### config.mk
export PLATFORM = asap7
export DESIGN_NAME = dof_stage
export DESIGN_NICKNAME = d
export VERILOG_FILES = /design/src/rtl/cpu_pkg.sv /design/src/rtl/regfile_8x8.sv /design/src/rtl/dof_stage.sv
export SDC_FILE = /design/constraint.sdc
export NUM_CORES = 1
export LEC_CHECK = 0
export ABC_CLOCK_PERIOD_IN_PS = 640
export BUFFER_PORTS_ARGS = -buffer_cell BUFx4_ASAP7_75t_R
export CORE_MARGIN = 3
export CORE_UTILIZATION = 64
export CORNER = WC
export DETAILED_ROUTE_END_ITERATION = 16
export PLACE_DENSITY = 0.88
export REMOVE_ABC_BUFFERS = 1
export SETUP_SLACK_MARGIN = 5.0
export SLEW_MARGIN = 20
export SYNTH_ARGS = -nofsm -noshare
export SYNTH_HDL_FRONTEND = slang
export SYNTH_HIERARCHICAL = 1
export SYNTH_MINIMUM_KEEP_SIZE = 0
export SYNTH_SLANG_ARGS = --single-unit
### constraint.sdc
# times in ps, capacitances in fF
create_clock -name clk -period 640 [get_ports clk]
set_input_delay 64 -clock clk [delete_from_list [all_inputs] [get_ports clk]]
set_output_delay 64 -clock clk [all_outputs]
set_load 3 [all_outputs]
### src/rtl/cpu_pkg.sv
// Shared encodings for the 8-bit pipelined CPU: opcodes, function-select
// codes, result/branch select encodings and the decoded control word.
package cpu_pkg;

  // Opcodes (IR[15:9])
  localparam logic [6:0] OP_MOV  = 7'h00;
  localparam logic [6:0] OP_ADD  = 7'h02;
  localparam logic [6:0] OP_SHL  = 7'h04;
  localparam logic [6:0] OP_SUB  = 7'h05;
  localparam logic [6:0] OP_AND  = 7'h08;
  localparam logic [6:0] OP_SHR  = 7'h09;
  localparam logic [6:0] OP_OR   = 7'h0A;
  localparam logic [6:0] OP_XOR  = 7'h0C;
  localparam logic [6:0] OP_NOT  = 7'h0E;
  localparam logic [6:0] OP_LD   = 7'h10;
  localparam logic [6:0] OP_ST   = 7'h20;
  localparam logic [6:0] OP_SLT  = 7'h25;
  localparam logic [6:0] OP_ADI  = 7'h42;
  localparam logic [6:0] OP_BRZ  = 7'h60;
  localparam logic [6:0] OP_BRNZ = 7'h61;
  localparam logic [6:0] OP_JMP  = 7'h70;
  localparam logic [6:0] OP_JR   = 7'h71;

  // Function-unit select codes
  localparam logic [3:0] FS_PASS = 4'b0000;
  localparam logic [3:0] FS_ADD  = 4'b0010;
  localparam logic [3:0] FS_SHL  = 4'b0100;
  localparam logic [3:0] FS_SUB  = 4'b0101;
  localparam logic [3:0] FS_AND  = 4'b1000;
  localparam logic [3:0] FS_SHR  = 4'b1001;
  localparam logic [3:0] FS_OR   = 4'b1010;
  localparam logic [3:0] FS_XOR  = 4'b1100;
  localparam logic [3:0] FS_NOT  = 4'b1110;

  // Writeback result source
  typedef enum logic [1:0] {
    MD_FU  = 2'b00,
    MD_MEM = 2'b01,
    MD_LT  = 2'b10
  } md_e;

  // Branch kind
  typedef enum logic [1:0] {
    BS_NONE = 2'b00,
    BS_COND = 2'b01,
    BS_JR   = 2'b10,
    BS_JMP  = 2'b11
  } bs_e;

  // Decoded control word carried into execute
  typedef struct packed {
    logic [3:0] fs;
    logic [2:0] sh;
    logic [2:0] da;
    md_e        md;
    logic       rw;
    bs_e        bs;
    logic       ps;
    logic       mw;
  } ctrl_t;

  localparam ctrl_t CTRL_NOP = '{
    fs: FS_PASS, sh: 3'd0, da: 3'd0, md: MD_FU,
    rw: 1'b0, bs: BS_NONE, ps: 1'b0, mw: 1'b0
  };

  // Branch offset {DR,SB} is a 6-bit two's complement value
  function automatic logic [7:0] sext_off6(input logic [5:0] off);
    return {{2{off[5]}}, off};
  endfunction

endpackage

### src/rtl/regfile_8x8.sv
// 8x8 register file: two combinational read ports, one write port,
// R0 hardwired to zero, write-through bypass from the write port.
module regfile_8x8 #(
  parameter int NREG = 8,
  parameter int DW   = 8,
  parameter int AW   = $clog2(NREG)
) (
  input  logic          clk,
  input  logic          rst,
  input  logic [AW-1:0] ra_i,
  input  logic [AW-1:0] rb_i,
  input  logic [AW-1:0] wa_i,
  input  logic          we_i,
  input  logic [DW-1:0] wd_i,
  output logic [DW-1:0] rda_o,
  output logic [DW-1:0] rdb_o
);

  logic [DW-1:0] mem_q [NREG];

  // Storage update; writes to R0 are dropped so it always reads zero
  always_ff @(posedge clk or posedge rst) begin
    if (rst) begin
      for (int i = 0; i < NREG; i++) begin
        mem_q[i] <= {DW{1'b0}};
      end
    end else if (we_i && (wa_i != {AW{1'b0}})) begin
      mem_q[wa_i] <= wd_i;
    end else begin
      mem_q[0] <= {DW{1'b0}};
    end
  end

  // Read port A with same-cycle forwarding of the pending write
  always_comb begin
    rda_o = mem_q[ra_i];
    if (ra_i == {AW{1'b0}}) begin
      rda_o = {DW{1'b0}};
    end else if (we_i && (wa_i == ra_i)) begin
      rda_o = wd_i;
    end else begin
      rda_o = mem_q[ra_i];
    end
  end

  // Read port B with same-cycle forwarding of the pending write
  always_comb begin
    rdb_o = mem_q[rb_i];
    if (rb_i == {AW{1'b0}}) begin
      rdb_o = {DW{1'b0}};
    end else if (we_i && (wa_i == rb_i)) begin
      rdb_o = wd_i;
    end else begin
      rdb_o = mem_q[rb_i];
    end
  end

endmodule

### src/rtl/dof_stage.sv
// Decode / operand-fetch stage: decodes IR, reads the register file,
// forms the A/B operand buses and registers the DOF/EX bundle.
module dof_stage
  import cpu_pkg::*;
#(
  parameter int NREG = 8,
  parameter int DW   = 8
) (
  input  logic          clk,
  input  logic          rst,
  input  logic [15:0]   IR,
  input  logic [DW-1:0] PC_1,
  input  logic          stall,
  input  logic          flush,
  input  logic [2:0]    WB_DA,
  input  logic          WB_RW,
  input  logic [DW-1:0] WB_D,
  output logic [DW-1:0] PC_2,
  output logic [DW-1:0] BuA,
  output logic [DW-1:0] BuB,
  output logic [3:0]    FS,
  output logic [2:0]    SH,
  output logic [2:0]    DA,
  output logic [1:0]    MD,
  output logic          RW,
  output logic [1:0]    BS,
  output logic          PS,
  output logic          MW
);

  logic [6:0]    op_s;
  logic [2:0]    dr_s, sa_s, sb_s;
  logic [DW-1:0] rf_a_s, rf_b_s;
  ctrl_t         dec_ctrl_s;
  logic [DW-1:0] dec_b_s;

  ctrl_t         ctrl_q, ctrl_d;
  logic [DW-1:0] bua_q, bua_d;
  logic [DW-1:0] bub_q, bub_d;
  logic [DW-1:0] pc2_q, pc2_d;

  assign op_s = IR[15:9];
  assign dr_s = IR[8:6];
  assign sa_s = IR[5:3];
  assign sb_s = IR[2:0];

  regfile_8x8 #(.NREG(NREG), .DW(DW)) u_rf (
    .clk   (clk),
    .rst   (rst),
    .ra_i  (sa_s),
    .rb_i  (sb_s),
    .wa_i  (WB_DA),
    .we_i  (WB_RW),
    .wd_i  (WB_D),
    .rda_o (rf_a_s),
    .rdb_o (rf_b_s)
  );

  // Instruction decode: control word and B-operand source
  always_comb begin
    dec_ctrl_s = CTRL_NOP;
    dec_b_s    = rf_b_s;
    case (op_s)
      OP_MOV:  begin dec_ctrl_s.fs = FS_PASS; dec_ctrl_s.rw = 1'b1; dec_ctrl_s.da = dr_s; end
      OP_ADD:  begin dec_ctrl_s.fs = FS_ADD;  dec_ctrl_s.rw = 1'b1; dec_ctrl_s.da = dr_s; end
      OP_SUB:  begin dec_ctrl_s.fs = FS_SUB;  dec_ctrl_s.rw = 1'b1; dec_ctrl_s.da = dr_s; end
      OP_AND:  begin dec_ctrl_s.fs = FS_AND;  dec_ctrl_s.rw = 1'b1; dec_ctrl_s.da = dr_s; end
      OP_OR:   begin dec_ctrl_s.fs = FS_OR;   dec_ctrl_s.rw = 1'b1; dec_ctrl_s.da = dr_s; end
      OP_XOR:  begin dec_ctrl_s.fs = FS_XOR;  dec_ctrl_s.rw = 1'b1; dec_ctrl_s.da = dr_s; end
      OP_NOT:  begin dec_ctrl_s.fs = FS_NOT;  dec_ctrl_s.rw = 1'b1; dec_ctrl_s.da = dr_s; end
      OP_SHL: begin
        dec_ctrl_s.fs = FS_SHL; dec_ctrl_s.sh = sb_s;
        dec_ctrl_s.rw = 1'b1;   dec_ctrl_s.da = dr_s;
      end
      OP_SHR: begin
        dec_ctrl_s.fs = FS_SHR; dec_ctrl_s.sh = sb_s;
        dec_ctrl_s.rw = 1'b1;   dec_ctrl_s.da = dr_s;
      end
      OP_LD: begin
        dec_ctrl_s.fs = FS_PASS; dec_ctrl_s.md = MD_MEM;
        dec_ctrl_s.rw = 1'b1;    dec_ctrl_s.da = dr_s;
      end
      OP_ST: begin
        dec_ctrl_s.mw = 1'b1; dec_ctrl_s.da = dr_s;
      end
      OP_ADI: begin
        dec_ctrl_s.fs = FS_ADD; dec_ctrl_s.rw = 1'b1; dec_ctrl_s.da = dr_s;
        dec_b_s = {{(DW-3){1'b0}}, sb_s};
      end
      OP_SLT: begin
        dec_ctrl_s.fs = FS_SUB; dec_ctrl_s.md = MD_LT;
        dec_ctrl_s.rw = 1'b1;   dec_ctrl_s.da = dr_s;
      end
      // Branches keep DA=0 and RW=0 from the NOP defaults
      OP_BRZ: begin
        dec_ctrl_s.bs = BS_COND; dec_ctrl_s.ps = 1'b1;
        dec_b_s = sext_off6({dr_s, sb_s});
      end
      OP_BRNZ: begin
        dec_ctrl_s.bs = BS_COND; dec_ctrl_s.ps = 1'b0;
        dec_b_s = sext_off6({dr_s, sb_s});
      end
      OP_JMP: begin
        dec_ctrl_s.bs = BS_JMP;
        dec_b_s = sext_off6({dr_s, sb_s});
      end
      OP_JR: begin
        dec_ctrl_s.bs = BS_JR;
      end
      default: begin
        dec_ctrl_s = CTRL_NOP;
      end
    endcase
  end

  // Pipeline-register next state: flush beats stall; flush still loads operands
  always_comb begin
    ctrl_d = ctrl_q;
    bua_d  = bua_q;
    bub_d  = bub_q;
    pc2_d  = pc2_q;
    if (flush) begin
      ctrl_d = CTRL_NOP;
      bua_d  = rf_a_s;
      bub_d  = dec_b_s;
      pc2_d  = PC_1;
    end else if (stall) begin
      ctrl_d = ctrl_q;
      bua_d  = bua_q;
      bub_d  = bub_q;
      pc2_d  = pc2_q;
    end else begin
      ctrl_d = dec_ctrl_s;
      bua_d  = rf_a_s;
      bub_d  = dec_b_s;
      pc2_d  = PC_1;
    end
  end

  // DOF/EX pipeline register; reset value is the NOP bundle
  always_ff @(posedge clk or posedge rst) begin
    if (rst) begin
      ctrl_q <= CTRL_NOP;
      bua_q  <= {DW{1'b0}};
      bub_q  <= {DW{1'b0}};
      pc2_q  <= {DW{1'b0}};
    end else begin
      ctrl_q <= ctrl_d;
      bua_q  <= bua_d;
      bub_q  <= bub_d;
      pc2_q  <= pc2_d;
    end
  end

  assign PC_2 = pc2_q;
  assign BuA  = bua_q;
  assign BuB  = bub_q;
  assign FS   = ctrl_q.fs;
  assign SH   = ctrl_q.sh;
  assign DA   = ctrl_q.da;
  assign MD   = ctrl_q.md;
  assign RW   = ctrl_q.rw;
  assign BS   = ctrl_q.bs;
  assign PS   = ctrl_q.ps;
  assign MW   = ctrl_q.mw;

endmodule

==> flow_summary.yaml, run 1 <==
run_status:
  status: "finished clean"
grt:
  m3_usage_pct: 14.68
  grt_usage_pct: 7.634
  grt-busiest-layer: "M2"
  grt_pass1_vias: 5814
  grt_use_m2_pct: 17.78
  grt.overflow.total: 0
  grt_pass1_wl_mm: 3.143
  gr-usage-m4_pct: 2.505
  grt_max_degree: 34
final_layout:
  n_antenna_cell: 0
  area.sequential_um2: 36.77
  syn2layout_area_growth_pct: 14.76
  nets: 842
  drive_above_1_share_pct: 32.71
  fillers: 681
  final_cells: 891
  multi_input_area_um2: 43.51
clock_tree:
  cts_buffer_depth: 2
  clock_latency_ps: 99
  cts.sinks: 97
  clk_pin_slew_ps: 45
  numCtsBuffers: 9
  ctsResizeCount: 0
  cts_root_buf: "BUFx4"
  cts_max_level: 3
  cts_tree: "built"
job:
  max-cap-violations: 0
critical_path:
  end_kind: "flop"
  critPathMaxFanout: 27
  critical_path_arrival_ps: 516
  start_kind: "input pin"
  r2r_cells: 7
  path_class: "in2reg"
  worstPathRequired_ps: 730
placed_design:
  io_buffers: 80
  hpwl_mm: 1.560
  dpl.cell_count: 865
  gp_congestion: 0.6390
routing:
  firstDrtPassIters: 5
  drt_iter0_drc: 247
  drtAntennaViolNets: 0
  vias_per_cell: 7.605
  wire_per_inst_um: 2.314
  remaining_drc_errors: 0
  routed_wl_mm: 2.062
  vias: 6776
synth:
  avgSynthCellArea_um2: 0.1341
  ys_seq_elements: 97
  ys.flop_type: "DFFASRHQNx1"
  async_flop_share_pct: 100.0
  yosys-top-cells-area: "DFFASRHQNx1 42%, NAND2x1 8.8%, OA21x2 7.3%"
  yosysUniqueCellTypes: 38
  yosys_warnings: 33
  yosysSeqAreaShare_pct: 41.73
  synth_top_area_share_pct: 41.73
  yosysTopAreaCell: "DFFASRHQNx1"
  syn_area_um2: 88.12
  synthCells: 657
timing:
  fin_tns_setup_ps: 0
  worst_pin_slew_ps: 244.8
  finalCritPeriodShare_pct: 66.63
  rsz0062_at_grt: "false"
  finalSetupViolations: 0
  drv_slew: 0
  finalClockSkew_ps: 7.548
  slew_headroom_pct: 23.49
  hold_viol: 0
  max_clock_freq_ghz: 2.345
  fin_crit_ps: 426.5
worst_hold_path:
  holdPathStages: 3
  hold_class: "in2reg"
floorplanning:
  die_w_um: 17.73
  ioPinCount: 81
  start_util_pct: 66.62
  core.rowCount: 42
  die-area_um2: 314.5
  core_area_um2: 132.3
  die_y_um: 17.73
pwr:
  leakage_nw: 982.0
  cellPowerDensity_nw_per_um2: 3689
  ir_drop_mv: 1.767
==> layer usage <==
metal  part of all wire [%]  wire length [µm]
M4                       13               275
M7                        0                 0
M2                       36               749
M5                      3.4                71
M6                        0                 0
M3                       47               966
==> final cells by class <==
class	instances	share of cell area, %
multi-input combinational	431	43.02
sequential	97	36.36
timing repair buffer	92	8.953
tie	97	4.195
inverter	74	3.330
tap	84	2.422
clock buffer	11	1.254
clock inverter	5	0.4614
==> critical path: stages <==
cell and delay [ps]:
BUFx4 55, INVx2 65, NAND2x1 93, NOR2x1 36, OR3x1 49, AO32x1 47, AND3x1 25, AO221x1 46
OA21x2 27
==> sequential cells by signal (all words and copies together) (netlist names), 3 cells and up <==
register and flops:
u_rf/mem_q 56, BuB 8, BuA 8, DA 3, SH 3, PC_2 8
FS 4
==> what timing repair did <==
item / in CTS / in global routing
setup buffers: 0 / 0
hold endpoints to repair: 27 / 3
hold buffers: 7 / 3
==> cell usage in the layout (no fill, tap or decap), types with 12 or more instances in the layout <==
master,n
OR3x1,22
NOR2x1,15
AO21x1,51
TIEHIx1,97
AND2x2,41
OA21x2,63
AND3x1,27
INVx1,67
NAND2x1,89
OA211x2,17
OR2x2,12
AOI22x1,14
BUFx4,89
DFFASRHQNx1,97
==> worst paths after layout <==
| kind | start | end | slack (ps) |
|---|---|---|---|
| max in group asynchronous | rst | u_rf/mem_q[35] | 418 |
| min reg2reg | MD[1] | MD[1] | 83 |
| min | IR[7] | DA[1] | 11 |
| min in group asynchronous | rst | DA[1] | 24 |
| max | IR[1] | BuB[4] | 214 |
| max reg2reg | u_rf/mem_q[3] | BuB[3] | 247 |
==> cell usage after synthesis, types with 3 or more instances <==
master / n
OR5x1: 3
AO221x2: 3
AO221x1: 7
OA22x2: 3
OAI22x1: 5
BUFx4f: 4
AOI211x1: 4
DFFASRHQNx1: 97
NAND2x1: 89
XNOR2x2: 3
OR2x2: 12
AND3x1: 27
OAI21x1: 8
AOI21x1: 10
INVx1: 69
OR3x1: 22
OR4x1: 9
AOI22x1: 14
NOR2x1: 15
BUFx2: 31
BUFx3: 16
AO32x1: 11
OA21x2: 63
OA222x2: 3
AO21x1: 51
XNOR2x1: 3
INVx2: 4
OA211x2: 17
AND2x2: 41
==> logic make-up (layout without fill, tap and decap cells) <==
| logic type | after synthesis | count (layout) | share of synthesized area (%) |
|---|---|---|---|
| XOR/XNOR | 6 | 6 | 1.142 |
| other | 2 | 97 | 0.09927 |
| AND/OR/NAND/NOR | 225 | 225 | 22.90 |
| flip-flops | 97 | 97 | 41.73 |
| AO/OA/AOI/OAI | 200 | 200 | 25.33 |
| buffers and inverters | 127 | 182 | 8.802 |
==> stage by stage <==
| stage | hold slack, ps | utilization (%) | total power [W] | area, µm² | worst slack, ps |
|---|---|---|---|---|---|
| finish | 10.98 | 76.46 | 0.0003730 | 101.1 | 213.5 |
| CTS | 0.7923 | 76.29 | 0.0003722 | 100.9 | 225.3 |
| floorplan | 54.75 | - | 0.0002592 | 87.86 | 244.5 |
| global route | 4.989 | 76.46 | 0.0003847 | 101.1 | 208.0 |
| global placement | 82.46 | 74.59 | 0.0002924 | 98.66 | 131.7 |
| detailed placement | 83.46 | 74.59 | 0.0002945 | 98.66 | 120.4 |
==> where the power goes <==
| group | internal [W] | switching [W] |
|---|---|---|
| sequential | 0.000146 | 0.0000200 |
| combinational | 0.0000678 | 0.0000588 |
| clock | 0.0000317 | 0.0000481 |
No activity file was read; power rests on OpenSTA's default activity.
==> run 2, diff against run 1 <==
--- a/config.mk
+++ b/config.mk
@@ -5,13 +5,13 @@
 export SDC_FILE = /design/constraint.sdc
 export NUM_CORES = 1
 export LEC_CHECK = 0
-export ABC_CLOCK_PERIOD_IN_PS = 640
+export ABC_CLOCK_PERIOD_IN_PS = 405
 export BUFFER_PORTS_ARGS = -buffer_cell BUFx4_ASAP7_75t_R
 export CORE_MARGIN = 3
-export CORE_UTILIZATION = 64
+export CORE_UTILIZATION = 59
 export CORNER = WC
 export DETAILED_ROUTE_END_ITERATION = 16
-export PLACE_DENSITY = 0.88
+export PLACE_DENSITY = 0.82
 export REMOVE_ABC_BUFFERS = 1
 export SETUP_SLACK_MARGIN = 5.0
 export SLEW_MARGIN = 20
==> constraint.sdc (replaced) <==
# times in ps, capacitances in fF
create_clock -name clk -period 405 [get_ports clk]
set_input_delay 40.5 -clock clk [delete_from_list [all_inputs] [get_ports clk]]
set_output_delay 40.5 -clock clk [all_outputs]
set_load 3 [all_outputs]
==> flow_summary.yaml, run 2 (synthesis gave the netlist of run 1 again) <==
run_status:
  status: "finished clean"
clock_tree:
  numCtsBuffers: 9
  cts_buffer_depth: 2
  cts.sinks: 97
  clk_pin_slew_ps: 40
  cts_tree: "built"
  clock_latency_ps: 97
  cts_root_buf: "BUFx4"
  ctsResizeCount: 0
  cts_max_level: 3
timing:
  worst_slack_ps: 18.77
  fin_crit_ps: 386.2
  drv_slew: 0
  fin_tns_setup_ps: 0
  finalClockSkew_ps: 6.789
  worst_pin_slew_ps: 150.5
  finalCritPeriodShare_pct: 95.37
  slew_headroom_pct: 52.97
  hold_viol: 0
  max_clock_freq_ghz: 2.589
  rsz0062_at_grt: "false"
  finalSetupViolations: 0
placed_design:
  hpwl_mm: 1.661
  post_dp_cell_area_um2: 102.0
  gp_congestion: 0.6110
  place_ws_ps: -3.573
  io_buffers: 80
final_layout:
  multi_input_area_um2: 43.51
  fillers: 743
  nets: 894
  syn2layout_area_growth_pct: 19.90
  top_register: "u_rf/mem_q"
  stdcell_area_um2: 105.7
  layout_common_cells: "97 x DFFASRHQNx1, 97 x TIEHIx1, 89 x NAND2x1, 89 x BUFx4, 67 x INVx1"
  area.sequential_um2: 36.77
  drive_above_1_share_pct: 36.79
  largest_register_ff_count: 56
  n_antenna_cell: 0
floorplanning:
  core_area_um2: 144.3
  die_w_um: 18.22
  start_util_pct: 61.05
  ioPinCount: 81
  core.rowCount: 44
  die_y_um: 18.22
  die-area_um2: 332.0
routing:
  firstDrtPassIters: 4
  remaining_drc_errors: 0
  drtAntennaViolNets: 0
  vias_per_cell: 7.281
  wire_per_inst_um: 2.275
  vias: 6895
  drt_iter0_drc: 205
  routed_wl_mm: 2.154
critical_path:
  slowest_delay_ps: 116
  worstPathCellList: "AND2x2 > AO21x1 > AOI22x1 > AO32x1 > AND3x1 > AO221x1 > OA21x2"
  worstPathRequired_ps: 473
  start_kind: "flop"
  end_kind: "flop"
  reg2reg_slack_ps: 19
  reg2reg_to: "BuB[3]"
  r2r_cells: 7
  critical_path_arrival_ps: 455
  critPathSlowestCell: "DFFASRHQNx1"
  critPathTopFamily: "compound AO/OA/AOI/OAI gates"
  path_class: "reg2reg"
  r2r-start: "u_rf/mem_q[11]"
  crit_buf_inv: 0
  critPathMaxFanout: 3
grt:
  grt_max_degree: 31
  grt_pass1_vias: 6295
  grt.overflow.total: 0
  grt_pass1_wl_mm: 3.301
  grt_usage_pct: 7.729
job:
  max-cap-violations: 0
worst_hold_path:
  hold_class: "in2reg"
  holdPathStages: 3
  hold_end: "PC_2[7]"
  holdCritStartpoint: "PC_1[7]"
pwr:
  cellPowerDensity_nw_per_um2: 5708
  finalPower_w: 0.0006031
  ir_drop_mv: 2.229
  leakage_nw: 1058
==> run 2: layout make-up <==
| type | count | share of cell area, % |
|---|---|---|
| clock inverters | 1 | 0.06899 |
| repair buffers | 144 | 12.69 |
| flip-flops and latches | 97 | 34.80 |
| clock buffers | 15 | 1.628 |
| inverters | 74 | 3.188 |
| tie cells | 97 | 4.015 |
| well taps | 88 | 2.429 |
| multi-input cells | 431 | 41.18 |
==> run 2: what timing repair did <==
| item | in CTS | in global routing |
|---|---|---|
| hold buffers | 26 | 0 |
| setup buffers | 0 | 0 |
| endpoints found under the hold margin | 103 | 0 |
==> run 2: worst max-delay path by stage <==
stage,from,end,depth (start not counted)
after global placement,IR[1],BuB[3],9
after global routing,u_rf/mem_q[11],BuB[3],7
after floorplan,IR[1],BuB[3],8
final,u_rf/mem_q[11],BuB[3],7
after CTS,u_rf/mem_q[11],BuB[3],7
after detailed placement,IR[1],BuB[3],9
==> run 2: report_power, final <==
part | total [W] | leakage [nW] | internal [W] | switching, W
logic | 0.000213 | 784 | 0.000114 | 0.0000976
registers | 0.000260 | 244 | 0.000230 | 0.0000299
clock network | 0.000130 | 30.5 | 0.0000603 | 0.0000695
==> run 2: through the flow <==
| stage | hold WS [ps] | utilization, % | instances |
|---|---|---|---|
| after floorplan | 31.25 | - | 699 |
| after global placement | 76.58 | 70.65 | 905 |
| after detailed placement | 78.63 | 70.65 | 905 |
| after CTS | 4.570 | 73.20 | 947 |
| after global routing | 0.02059 | 73.20 | 947 |
| final | 6.837 | 73.20 | 947 |
==> run 2: metal layers <==
metal	vias up	global-route usage (%)	routed length, µm
M5	2	2.538	90
M1	2517	-	-
M4	75	2.605	271
M7	-	0	0
M2	3760	17.48	768
M6	0	0	0
M3	541	15.05	1024
==> run 2: tightest hold or removal path, stage by stage <==
cell and delay, ps:
BUFx2 23, BUFx4 37, AO21x1 31
==> run 3, diff against run 2 <==
--- a/config.mk
+++ b/config.mk
@@ -5,13 +5,14 @@
 export SDC_FILE = /design/constraint.sdc
 export NUM_CORES = 1
 export LEC_CHECK = 0
+export ABC_AREA = 1
 export ABC_CLOCK_PERIOD_IN_PS = 405
 export BUFFER_PORTS_ARGS = -buffer_cell BUFx4_ASAP7_75t_R
 export CORE_MARGIN = 3
-export CORE_UTILIZATION = 59
+export CORE_UTILIZATION = 60
 export CORNER = WC
 export DETAILED_ROUTE_END_ITERATION = 16
-export PLACE_DENSITY = 0.82
+export PLACE_DENSITY = 0.83
 export REMOVE_ABC_BUFFERS = 1
 export SETUP_SLACK_MARGIN = 5.0
 export SLEW_MARGIN = 20
==> flow_summary.yaml, run 3 <==
run_status:
  status: "finished clean"
timing:
  hold_viol: 0
  finalClockSkew_ps: 6.731
  rsz0062_at_grt: "false"
  fin_tns_setup_ps: 0
  finalSetupViolations: 0
  slew_headroom_pct: 40.57
  drv_slew: 0
  max_clock_freq_ghz: 3.145
  finalCritPeriodShare_pct: 78.51
  worst_pin_slew_ps: 190.2
  fin_crit_ps: 318.0
routing:
  routed_wl_mm: 2.191
  vias: 7142
  remaining_drc_errors: 0
  drtAntennaViolNets: 0
  drt_iter0_drc: 180
  vias_per_cell: 6.927
  firstDrtPassIters: 3
  wire_per_inst_um: 2.125
synth:
  yosysSeqAreaShare_pct: 37.77
  yosysTopAreaCell: "DFFASRHQNx1"
  yosys-top-cells-area: "DFFASRHQNx1 38%, NOR2x1 12%, OAI21x1 9.0%"
  ys.flop_type: "DFFASRHQNx1"
  yosysUniqueCellTypes: 33
  ys_seq_elements: 97
  avgSynthCellArea_um2: 0.1293
  syn_area_um2: 97.37
  ys_top_cells_by_count: "129 x NOR2x1, 97 x DFFASRHQNx1, 77 x INVx1"
  async_flop_share_pct: 100.0
  yosys_warnings: 33
  synth_top_area_share_pct: 37.77
  synth.most_common_cell: "NOR2x1"
  synthCells: 753
placed_design:
  hpwl_mm: 1.728
  io_buffers: 80
  gp_congestion: 0.5812
clock_tree:
  clk_pin_slew_ps: 42
  postCtsSetupBuffers: 0
  cts_buffer_depth: 2
  cts_tree: "built"
  postCtsHoldBufs: 20
  numCtsBuffers: 9
  cts.sinks: 97
  cts_root_buf: "BUFx4"
  ctsResizeCount: 0
  cts_max_level: 3
  clock_latency_ps: 96
floorplanning:
  die_w_um: 18.74
  core.rowCount: 46
  die-area_um2: 351.1
  start_util_pct: 61.78
  core_area_um2: 157.6
  die_y_um: 18.74
  ioPinCount: 81
final_layout:
  largest_register_ff_count: 56
  nets: 974
  syn2layout_area_growth_pct: 15.77
  drive_above_1_share_pct: 22.04
  layout_common_cells: "129 x NOR2x1, 97 x DFFASRHQNx1, 97 x TIEHIx1"
  final_common_cell: "NOR2x1"
  n_antenna_cell: 0
  top_register: "u_rf/mem_q"
critical_path:
  worstPathRequired_ps: 472
  path_class: "reg2reg"
  start_kind: "flop"
  end_kind: "flop"
  critPathMaxFanout: 3
  critical_path_arrival_ps: 385
grt:
  grt.overflow.total: 0
  grt_use_m2_pct: 17.66
  grt_pass1_vias: 6518
  grt_pass1_wl_mm: 3.445
  grt_usage_pct: 7.591
  m3_usage_pct: 14.96
  grt_max_degree: 57
  gr-usage-m4_pct: 2.325
  grt-busiest-layer: "M2"
pwr:
  finalPower_w: 0.0005969
  cellPowerDensity_nw_per_um2: 5296
  ir_drop_mv: 2.350
  leakage_nw: 1096
job:
  max-cap-violations: 0
worst_hold_path:
  hold_class: "in2reg"
[run 3: cell count changes in the layout (fill, tap and decap cells not counted), moves of 8 or more]
cell	before	now
AND2x2	41	7
AO21x1	51	71
INVx1	67	75
OR2x2	12	4
OR4x1	9	0
OA21x2	63	16
NAND2x1	89	58
OAI21x1	8	75
OA211x2	17	0
NOR2x1	15	129
AOI21x1	10	63
OR3x1	22	9
AOI22x1	14	6
[run 3: kinds of logic (layout without fill, tap and decap cells)]
group	after synthesis	after routing	synth area share, %
xor gates and xnor gates	4	4	0.7188
other	2	97	0.08985
buffers and inverters	151	242	10.36
AOI/OAI and AO/OA	242	242	26.85
DFF	97	97	37.77
and+or+nand+nor	257	257	24.21
[run 3: critical path, stage by stage (launching register included)]
cell and delay (ps):
DFFASRHQNx1 118, OR3x1 58, NAND3x1 30, AOI21x1 21
NOR2x1 22, AOI21x1 20, AOI21x1 20
[run 3: layout make-up]
type	count	area, µm²
Timing Repair Buffer	135	12.50
Sequential cell	97	36.77
Clock inverter	3	0.2770
Fill cell	821	44.89
Clock buffer	13	1.443
Tie cell	97	4.243
Multi-Input combinational cell	503	50.42
Tap cell	92	2.683
Inverter	91	4.389
[run 3: through the flow]
stage          hold slack [ps]  utilization (%)  instance area (µm²)  worst slack, ps  std cells
2_1_floorplan            41.91                -                95.79           -17.46        788
3_3_place_gp             81.99            69.41                109.4            37.12        993
3_5_place_dp             82.44            69.41                109.4            31.03        993
4_1_cts                  2.824            71.42                112.6            87.23       1029
5_1_grt                  1.010            71.52                112.7            74.17       1031
6_report                 6.546            71.52                112.7            87.02       1031
[run 3: metal layers]
metal	routed length, µm	vias to the layer above	share of wire [%]
M1	-	2684	-
M2	807	3959	37
M3	1057	457	48
M4	265	42	12
M5	60	0	2.7
M6	0	0	0
M7	0	-	0
[run 3: report_power, final]
group          total (W)  switching [W]  internal (W)
logic           0.000211       0.000113     0.0000976
registers       0.000259      0.0000369      0.000222
clock network   0.000126      0.0000731     0.0000531
total           0.000597       0.000223      0.000373
[run 3: path summary, 6_finish.rpt]
path                       cells after the start            from  slack [ps]  endpoint
hold reg to reg                                1           FS[1]          81     FS[1]
setup reg to reg                               6  u_rf/mem_q[24]          87    BuB[0]
setup / recovery                               6  u_rf/mem_q[24]          87    BuB[0]
min in group asynchronous                      3             rst          16   PC_2[1]
hold / removal                                 3           IR[9]           7     BS[0]
max in group asynchronous                      4             rst         247        PS
